--- src/rtl/cpu_pkg.sv ---
// Shared CPU definitions: next-PC select encoding and default reset/trap vectors.
package cpu_pkg;

  typedef enum logic [1:0] {
    PC_SEQ = 2'b00,
    PC_BR  = 2'b01,
    PC_J   = 2'b10,
    PC_JR  = 2'b11
  } pcsrc_e;

  localparam logic [31:0] RESET_VECTOR_DEF = 32'h0000_3000;
  localparam logic [31:0] TRAP_VECTOR_DEF  = 32'h0000_4180;

endpackage

--- src/rtl/ras_stack.sv ---
// Circular return-address stack: push at the write pointer, top is the entry just below it,
// count saturates at RAS_DEPTH (oldest entry overwritten once full).
module ras_stack #(
  parameter int unsigned WIDTH     = 32,
  parameter int unsigned RAS_DEPTH = 4,
  localparam int unsigned CW = $clog2(RAS_DEPTH + 1),
  localparam int unsigned PW = $clog2(RAS_DEPTH)
) (
  input  logic             clk_i,
  input  logic             rst_ni,
  input  logic             push_i,
  input  logic             pop_i,
  input  logic [WIDTH-1:0] push_data_i,
  output logic [WIDTH-1:0] top_o,
  output logic [CW-1:0]    count_o
);

  logic [WIDTH-1:0] mem_q [RAS_DEPTH];
  logic [PW-1:0]    ptr_q, ptr_d, top_idx, ptr_inc, wr_idx;
  logic [CW-1:0]    count_q, count_d;
  logic             wr_en;

  assign top_idx = (ptr_q == '0) ? PW'(RAS_DEPTH - 1) : ptr_q - PW'(1);
  assign ptr_inc = (ptr_q == PW'(RAS_DEPTH - 1)) ? '0 : ptr_q + PW'(1);
  assign top_o   = mem_q[top_idx];
  assign count_o = count_q;

  always_comb begin
    ptr_d   = ptr_q;
    count_d = count_q;
    wr_en   = 1'b0;
    wr_idx  = ptr_q;
    if (push_i && pop_i) begin
      // Simultaneous push/pop replaces the top entry in place.
      wr_en  = 1'b1;
      wr_idx = top_idx;
    end else if (push_i) begin
      wr_en   = 1'b1;
      ptr_d   = ptr_inc;
      count_d = (count_q == CW'(RAS_DEPTH)) ? count_q : count_q + CW'(1);
    end else if (pop_i && (count_q != '0)) begin
      ptr_d   = top_idx;
      count_d = count_q - CW'(1);
    end
  end

  always_ff @(posedge clk_i or negedge rst_ni) begin
    if (!rst_ni) begin
      for (int unsigned i = 0; i < RAS_DEPTH; i++) mem_q[i] <= '0;
      ptr_q   <= '0;
      count_q <= '0;
    end else begin
      ptr_q   <= ptr_d;
      count_q <= count_d;
      if (wr_en) mem_q[wr_idx] <= push_data_i;
    end
  end

endmodule

--- src/rtl/pc_unit.sv ---
// Program-counter unit: next-PC selection, stall/trap priority, misaligned-target trap.
// Optional return-address stack check enabled by defining PC_UNIT_RAS_EN.
module pc_unit
  import cpu_pkg::*;
#(
  parameter int unsigned     WIDTH        = 32,
  parameter logic [WIDTH-1:0] RESET_VECTOR = WIDTH'(RESET_VECTOR_DEF),
  parameter logic [WIDTH-1:0] TRAP_VECTOR  = WIDTH'(TRAP_VECTOR_DEF),
  parameter int unsigned     RAS_DEPTH    = 4,
  localparam int unsigned CW = $clog2(RAS_DEPTH + 1)
) (
  input  logic             CLK,
  input  logic             RST_N,
  input  logic             Stall,
  input  logic             Trap,
  input  logic [1:0]       PCSrc,
  input  logic [WIDTH-1:0] Imme,
  input  logic [25:0]      Target,
  input  logic [WIDTH-1:0] RegTarget,
  input  logic             Push,
  input  logic             Pop,
  output logic [WIDTH-1:0] PC,
  output logic [WIDTH-1:0] PC_plus4,
  output logic             Redirect,
  output logic             Misalign,
  output logic             RAS_Miss,
  output logic [CW-1:0]    RAS_Count
);

  logic [WIDTH-1:0] pc_q, pc_d, br_target, j_target;
  logic             redirect_q, redirect_d;
  logic             misalign_q, misalign_d;
  logic             ras_miss_q, ras_miss_d;
  logic             ras_check_miss;

  assign PC_plus4  = pc_q + WIDTH'(4);
  assign br_target = PC_plus4 + (Imme << 2);
  assign j_target  = {PC_plus4[WIDTH-1:28], Target, 2'b00};

`ifdef PC_UNIT_RAS_EN
  logic             ras_push, ras_pop;
  logic [WIDTH-1:0] ras_top;
  logic [CW-1:0]    ras_count;

  assign ras_push = Push & ~Trap & ~Stall;
  assign ras_pop  = Pop  & ~Trap & ~Stall;

  ras_stack #(
    .WIDTH     (WIDTH),
    .RAS_DEPTH (RAS_DEPTH)
  ) u_ras (
    .clk_i       (CLK),
    .rst_ni      (RST_N),
    .push_i      (ras_push),
    .pop_i       (ras_pop),
    .push_data_i (PC_plus4),
    .top_o       (ras_top),
    .count_o     (ras_count)
  );

  assign ras_check_miss = ras_pop && ((ras_count == '0) || (ras_top != RegTarget));
  assign RAS_Count      = ras_count;
`else
  logic ras_unused;
  assign ras_unused     = Push ^ Pop;
  assign ras_check_miss = 1'b0;
  assign RAS_Count      = '0;
`endif

  always_comb begin
    pc_d       = pc_q;
    redirect_d = 1'b0;
    misalign_d = 1'b0;
    ras_miss_d = ras_check_miss;
    if (Trap) begin
      pc_d       = TRAP_VECTOR;
      redirect_d = 1'b1;
    end else if (!Stall) begin
      redirect_d = (pcsrc_e'(PCSrc) != PC_SEQ);
      unique case (pcsrc_e'(PCSrc))
        PC_SEQ: pc_d = PC_plus4;
        PC_BR:  pc_d = br_target;
        PC_J:   pc_d = j_target;
        PC_JR: begin
          if (RegTarget[1:0] != 2'b00) begin
            pc_d       = TRAP_VECTOR;
            misalign_d = 1'b1;
          end else begin
            pc_d = RegTarget;
          end
        end
        default: pc_d = PC_plus4;
      endcase
    end
  end

  always_ff @(posedge CLK or negedge RST_N) begin
    if (!RST_N) begin
      pc_q       <= RESET_VECTOR;
      redirect_q <= 1'b0;
      misalign_q <= 1'b0;
      ras_miss_q <= 1'b0;
    end else begin
      pc_q       <= pc_d;
      redirect_q <= redirect_d;
      misalign_q <= misalign_d;
      ras_miss_q <= ras_miss_d;
    end
  end

  assign PC       = pc_q;
  assign Redirect = redirect_q;
  assign Misalign = misalign_q;
  assign RAS_Miss = ras_miss_q;

endmodule

--- config.mk ---
export PLATFORM = ihp-sg13g2
export DESIGN_NAME = pc_unit
export DESIGN_NICKNAME = d
export VERILOG_FILES = /design/src/rtl/cpu_pkg.sv /design/src/rtl/ras_stack.sv /design/src/rtl/pc_unit.sv
export SDC_FILE = /design/constraint.sdc
export NUM_CORES = 1
export LEC_CHECK = 0
export ABC_AREA = 1
export BUFFER_PORTS_ARGS = -buffer_cell sg13g2_buf_4
export CAP_MARGIN = 20
export CORE_MARGIN = 20
export CORE_UTILIZATION = 52
export CTS_BUF_LIST = sg13g2_buf_4
export CTS_CLUSTER_DIAMETER = 40
export DETAILED_ROUTE_END_ITERATION = 8
export PLACE_DENSITY = 0.92
export SYNTH_ARGS = -nofsm -noshare
export SYNTH_HDL_FRONTEND = slang
export SYNTH_SLANG_ARGS = --single-unit
export TNS_END_PERCENT = 20
--- constraint.sdc ---
create_clock -name CLK -period 4.4 [get_ports CLK]
set_clock_uncertainty 0.2 [all_clocks]
set_input_delay 0.44 -clock CLK [delete_from_list [all_inputs] [get_ports CLK]]
set_output_delay 0.44 -clock CLK [all_outputs]
set_load 0.005 [all_outputs]
==> results of run 1 <==
## area by class of cell
| type | count | area, sq um | share of cell area, % |
|---|---|---|---|
| inverter | 103 | 573 | 6.38 |
| tie | 8 | 58.1 | 0.646 |
| sequential | 32 | 1570 | 17.4 |
| multi-input combinational | 466 | 4220 | 47.0 |
| clock buffer | 9 | 131 | 1.45 |
| timing repair buffer | 180 | 2430 | 27.1 |
## through the flow
step | hold WS, ns | setup WS, ns | cells | utilization (%) | total power [mW]
final | 0.139 | 0.455 | 798 | 73.0 | 0.819
after global routing | 0.149 | 0.103 | 798 | 73.0 | 0.859
after CTS | 0.141 | 0.463 | 798 | 73.0 | 0.820
after detailed placement | 0.126 | 0.497 | 789 | 71.9 | 0.678
after global placement | 0.128 | 0.702 | 789 | 71.9 | 0.669
after floorplan | 0.109 | 1.03 | 634 | - | 0.553
## report_power, final
part / internal, mW / switching, mW
registers: 0.410 / 0.00964
clock network: 0.0746 / 0.0667
logic: 0.127 / 0.130
## worst max-delay path: cells and delay by family, from the launching register on
| kind | cells | cell delay (ns) |
|---|---|---|
| DFF | 1 | 0.24 |
| xor gates and xnor gates | 1 | 0.16 |
| buffers and inverters | 6 | 0.32 |
| and+or+nand+nor | 31 | 2.91 |
## sequential cells by signal (all words and copies together) (netlist names)
| name | cells |
|---|---|
| PC | 30 |
| Misalign | 1 |
| Redirect | 1 |
## kinds of logic after synthesis
group / count (synthesis) / synth area share, %
AO/OA/AOI/OAI: 82 / 11.8
AND/OR/NAND/NOR: 353 / 45.6
flip-flops: 32 / 23.8
XOR/XNOR: 31 / 6.84
other: 1 / 0.110
buffers and inverters: 128 / 11.9
## cell usage after synthesis
library cell,n
buf_2,1
nor2_2,18
dfrbpq_1,32
tielo,1
o21ai_1,44
inv_2,7
nand3_1,45
nand2_1,157
nand2_2,19
nor2b_1,5
nand4_1,18
nor3_1,1
buf_4,1
buf_1,22
nor4_1,1
and2_1,5
nor2_1,51
buf_8,1
and3_1,1
xnor2_1,28
a21oi_1,21
nor3_2,5
nand3b_1,9
xor2_1,3
inv_1,96
a22oi_1,17
or2_1,5
nand2b_1,13
## worst paths after layout
kind	from	depth (start not counted)	end
max	PC[3]	38	PC[31]
min reg2reg	PC[30]	2	PC[30]
max reg2reg	PC[3]	38	PC[31]
max in group asynchronous	RST_N	3	PC[17]
min	PC[30]	2	PC[30]
min in group asynchronous	RST_N	1	PC[5]
## routing by layer
metal / track usage (%) / vias up
Metal5: 0 / -
Metal2: 29.5 / 2068
Metal1: - / 2326
Metal3: 15.1 / 193
Metal4: 0.391 / 0
==> flow_summary.ini, run 1 <==
[synth]
ys_ff_latch = 32
yosys.area.top_type = dfrbpq_1
synth.top_cells.by_area = dfrbpq_1 24%, nand2_1 17%, inv_1 7.9%
synth_area_per_cell_sq_um = 10.5
syn_inst = 627
synth_top_area_share_pct = 23.8
syn_area_sq_um = 6580
yosysWarnings = 1
yosysSeqAreaShare_pct = 23.8
synthDistinctLibCells = 28

[setup_path]
slowest_delay_ns = 0.24
critical_path_required_ns = 4.31
path_max_fanout = 6
crit_path_frequent_cell = nand2_2
slowest_stage = dfrbpq_1
crit_path_end_kind = flop
start_kind = flop
regToRegSetupSlack_ns = 0.45
path_class = flop to flop
critPathArrivalTime_ns = 3.85

[global_routing]
gr-usage-all-layers_pct = 10.8
grt_overflow = 0
grt_pass1_vias = 4381
grt_first_pass_wirelength_mm = 29.1
antenna_found_initial = 0
grt_max_degree = 9

[cts]
cts_resized = 0
clock-root-buffer = buf_4
cts.sinks = 32
cts_buffers = 9
htree_levels = 3
clk_path_buf_depth = 2
hold_buffers = 0
clk_pin_slew_ns = 0.04
cts_tree = built
clk_latency_ns = 0.22
postCtsSetupRepairBufs = 0

[timing]
setup_viol = 0
drv_fanout = 0
worst_slew_pin_slew_ns = 0.405
slew_viol_final = 0
grt_setup_unrepaired = false
relSlewSlack_pct = 83.9
finalCriticalPeriod_ns = 3.95
period_share_pct = 89.7
fmax_mhz = 253
tns_ns = 0
hold_viol_final = 0

[floorplan]
dieArea_sq_um = 23300
taps = 0
die_h_um = 152
die_width_um = 152
core_area_sq_um = 12300
start_util_pct = 53.4
ios = 168
row_count = 29

[placed_design]
routabilityCongestion = 0.556
io_buffers = 155
hpwl_mm = 16.1
placed_cell_area_sq_um = 8850

[cells_and_area]
most-common-layout-cells = 164 x buf_4, 157 x nand2_1, 96 x inv_1
finish.net_count = 898
diodes = 0
synthToLayoutAreaGrowth_pct = 36.6
post-route-cell-area_sq_um = 8980
num-fill-cells = 606
final_common_cell = buf_4
drive_gt1_share_pct = 26.7

[drt]
drt_iter0_drc = 314
metal2_length_mm = 10.1
drt_wl_total_mm = 18.8
drt_pre_antenna_iters = 4
viasPerCell = 5.75
wl_metal3_mm = 7.51
final_antenna_net_count = 0
drc = 0
wl_per_cell_um = 23.5
top_layer = Metal4
wl_metal4_mm = 1.17
vias = 4587

[power_and_ir_drop]
ir_worst_vdd_uv = 2760
p_leak_nw = 275
p_per_area_nw_per_um2 = 91.1

[run]
cap_violations = 0

[status]
run_status = complete, no violations

[hold_path]
min_path_type = flop to flop
(Power assumes the default switching activity.)
==> run 2: changes to the inputs <==
PLACE_DENSITY = 0.85   (was 0.92)
==> flow_summary.ini, run 2 (synthesis results as in run 1) <==
[timing]
hold_viol_final = 0
period_share_pct = 89.7
tns_ns = 0
setup_viol = 0
fmax_mhz = 253
drv_fanout = 0
relSlewSlack_pct = 84.5
finalCriticalPeriod_ns = 3.95
slew_viol_final = 0
grt_setup_unrepaired = false
worst_slew_pin_slew_ns = 0.388

[placed_design]
io_buffers = 155
routabilityCongestion = 0.565
placed_cell_area_sq_um = 8870
hpwl_mm = 16.6

[drt]
final_antenna_net_count = 0
vias = 4562
viasPerCell = 5.70
wl_metal4_um = 964
metal2_length_mm = 10.3
wl_per_cell_um = 23.7
drc = 0
drt_wl_total_mm = 19.0
drt_iter0_drc = 206
drt_pre_antenna_iters = 4
wl_metal3_mm = 7.67

[setup_path]
path_max_fanout = 6
slowest_delay_ns = 0.25
critical_path_required_ns = 3.76
start_kind = flop
r2r.worst_path.cells = 38
r2r_start = PC[3]
path_class = flop to output pin
crit_family = simple AND/OR/NAND/NOR gates
crit_path_frequent_cell = nor2_2
worstSetupStartpoint = PC[3]
worst_r2r_endpoint = PC[31]
crit_path_end_kind = output pin
critPathArrivalTime_ns = 3.31
slowest_stage = dfrbpq_1
worst-path-buf-inv = 6
regToRegSetupSlack_ns = 0.48

[cells_and_area]
most-common-layout-cells = 164 x buf_4, 157 x nand2_1, 96 x inv_1
final_common_cell = buf_4
finish.net_count = 900
post-route-cell-area_sq_um = 9000
synthToLayoutAreaGrowth_pct = 36.8
drive_gt1_share_pct = 26.6
diodes = 0
num-fill-cells = 626
largest_reg_flops = 30

[floorplan]
core_area_sq_um = 12300
start_util_pct = 53.4
die_h_um = 152
taps = 0
dieArea_sq_um = 23300
row_count = 29
die_width_um = 152
ios = 168

[cts]
clk_pin_slew_ns = 0.04
cts.sinks = 32
cts_resized = 0
postCtsSetupRepairBufs = 0
htree_levels = 3
clk_path_buf_depth = 2
clk_latency_ns = 0.23
cts_tree = built
cts_buffers = 9
hold_buffers = 0
clock-root-buffer = buf_4

[global_routing]
grt_max_degree = 9
grt_pass1_vias = 4540
grt_first_pass_wirelength_mm = 29.6
grt_overflow = 0
gr-usage-all-layers_pct = 11.0
antenna_found_initial = 0

[run]
cap_violations = 0

[status]
run_status = complete, no violations

[hold_path]
hold_path_startpoint = PC[31]
min_path_type = flop to flop
holdPathEnd = PC[31]
hold_depth = 2

[power_and_ir_drop]
p_leak_nw = 273
ir_worst_vdd_uv = 2830
p_per_area_nw_per_um2 = 91.4
[run 2: stage by stage]
step	setup WS (ns)	hold slack (ns)	total power, mW	std cells	util [%]
detailed placement	0.521	0.140	0.680	791	72.0
finish	0.454	0.148	0.823	800	73.1
CTS	0.447	0.153	0.824	800	73.1
floorplan	1.03	0.109	0.553	634	-
global route	0.0324	0.155	0.864	800	73.1
global placement	0.680	0.131	0.670	791	72.0
[run 2: cell type report]
type / instances / area (sq um) / share of cell area [%]
sequential: 32 / 1570 / 17.4
inverter: 103 / 573 / 6.37
clock buffer: 9 / 131 / 1.45
multi-input combinational: 466 / 4220 / 46.9
tie: 8 / 58.1 / 0.645
timing repair buffer: 182 / 2450 / 27.2
[run 2: worst reg2reg max path, delay by kind of cell, from the launching register on]
| kind | cells | stage delay (ns) |
|---|---|---|
| and+or+nand+nor | 31 | 2.88 |
| buffers and inverters | 6 | 0.31 |
| DFF | 1 | 0.25 |
| xor gates and xnor gates | 1 | 0.17 |
[run 2: worst max-delay path by stage]
stage / depth (start not counted) / endpoint / slack, ns
floorplan: 39 / PC[31] / 1.03
global placement: 38 / PC[31] / 0.68
detailed placement: 38 / PC[31] / 0.52
CTS: 29 / PC_plus4[31] / 0.45
global route: 37 / PC[30] / 0.03
finish: 29 / PC_plus4[31] / 0.45
[run 2: per-layer routing]
metal | vias up | part of all wire (%) | track usage [%]
Metal2 | 2063 | 54 | 29.7
Metal1 | 2335 | - | -
Metal5 | - | 0 | 0
Metal3 | 164 | 40 | 15.6
Metal4 | 0 | 5.1 | 0.626
[run 2: where the power goes]
part | internal (mW) | switching [mW]
Combinational | 0.127 | 0.131
Sequential | 0.410 | 0.00976
Clock | 0.0746 | 0.0700
Total | 0.612 | 0.211
==> run 3: changes to the inputs <==
GPL_TIMING_DRIVEN = 0   (was unset)
==> flow_summary.ini, run 3 (synthesis results as in run 1) <==
[cells_and_area]
num-fill-cells = 649
drive_gt1_share_pct = 26.3
synthToLayoutAreaGrowth_pct = 39.6
finish.net_count = 922
most-common-layout-cells = 165 x buf_4, 157 x nand2_1, 96 x inv_1
post-route-cell-area_sq_um = 9180
diodes = 0
largest_reg_flops = 30
final_common_cell = buf_4

[setup_path]
r2r_start = PC[2]
crit_path_end_kind = flop
critPathArrivalTime_ns = 3.86
path_class = flop to flop
slowest_delay_ns = 0.20
worstSetupStartpoint = PC[2]
worst-path-buf-inv = 7
start_kind = flop
path_max_fanout = 8
slowest_stage = dfrbpq_1
crit_family = simple AND/OR/NAND/NOR gates
critical_path_required_ns = 4.30
crit_path_frequent_cell = nand2_2

[floorplan]
dieArea_sq_um = 23300
die_width_um = 152
die_h_um = 152
taps = 0
ios = 168
row_count = 29
core_area_sq_um = 12300
start_util_pct = 53.4

[global_routing]
grt_first_pass_wirelength_mm = 31.2
grt_overflow = 0
gr-usage-all-layers_pct = 11.8
grt_max_degree = 9
grt_pass1_vias = 4629
antenna_found_initial = 0

[drt]
drt_iter0_drc = 319
drc = 0
drt_pre_antenna_iters = 5
wl_per_cell_um = 25.1
metal2_length_mm = 10.5
wl_metal3_mm = 8.85
viasPerCell = 5.76
final_antenna_net_count = 0
vias = 4738
wl_metal4_mm = 1.28
drt_wl_total_mm = 20.6

[run]
cap_violations = 0

[cts]
clk_pin_slew_ns = 0.04
clk_path_buf_depth = 2
clock-root-buffer = buf_4
cts_tree = built
cts_buffers = 9
clk_latency_ns = 0.22
cts.sinks = 32
hold_buffers = 0
htree_levels = 3

[placed_design]
routabilityCongestion = 0.567
io_buffers = 155
hpwl_mm = 17.8
placed_cell_area_sq_um = 9030

[timing]
period_share_pct = 89.8
drv_fanout = 0
tns_ns = 0
fmax_mhz = 253
slew_viol_final = 0
relSlewSlack_pct = 89.1
setup_viol = 0
finalCriticalPeriod_ns = 3.95
worst_slew_pin_slew_ns = 0.272
grt_setup_unrepaired = false
hold_viol_final = 0

[status]
run_status = complete, no violations

[hold_path]
hold_path_startpoint = PC[11]
min_path_type = flop to flop

[power_and_ir_drop]
p_leak_nw = 256
ir_worst_vdd_uv = 4370
p_per_area_nw_per_um2 = 91.0
[run 3: repair_timing]
| action | in CTS | in global routing |
|---|---|---|
| endpoints found under the setup margin | 0 | 1 |
| gates resized for setup | 0 | 0 |
| setup buffers | 0 | 3 |
[run 3: worst paths after layout]
| check | endpoint | slack, ns | cells past startpoint |
|---|---|---|---|
| min in group asynchronous | PC[6] | 0.39 | 2 |
| hold / removal | PC[11] | 0.14 | 2 |
| hold reg to reg | PC[11] | 0.14 | 2 |
| max in group asynchronous | PC[7] | 3.27 | 3 |
| setup / recovery | PC[31] | 0.45 | 39 |
| setup reg to reg | PC[31] | 0.45 | 39 |
[run 3: tightest hold or removal path, stage by stage, from the launching register on]
cell,delay (ns)
dfrbpq_1,0.19
inv_1,0.06
o21ai_1,0.06
[run 3: final cells by class]
| class | instances | area (sq um) | share of cell area [%] |
|---|---|---|---|
| Buffer | 25 | 207 | 2.25 |
| Clock buffer | 9 | 131 | 1.42 |
| Inverter | 103 | 573 | 6.24 |
| Multi-Input combinational cell | 466 | 4220 | 46.0 |
| Sequential cell | 32 | 1570 | 17.1 |
| Tie cell | 8 | 58.1 | 0.632 |
| Timing Repair Buffer | 179 | 2420 | 26.4 |
[run 3: report_power, final]
part	total, mW	switching [mW]	internal, mW
logic	0.266	0.135	0.131
registers	0.420	0.00977	0.410
clock network	0.150	0.0746	0.0748
total	0.836	0.220	0.616
[run 3: stage by stage]
step	setup slack, ns	std cells	hold WS, ns	util, %	power (mW)
2_1_floorplan	1.03	634	0.109	-	0.553
4_1_cts	0.428	819	0.146	74.4	0.835
3_5_place_dp	0.500	810	0.134	73.4	0.686
3_3_place_gp	0.644	789	0.121	72.1	0.672
6_report	0.448	822	0.143	74.6	0.836
5_1_grt	0.0246	822	0.166	74.6	0.874
[run 3: routing by layer]
layer   share of wire, %  vias to the layer above  GRT usage, %
Metal1                 -                     2387             -
Metal2                51                     2146          30.1
Metal3                43                      205          18.1
Metal4               6.2                        0         0.646
Metal5                 0                        -             0
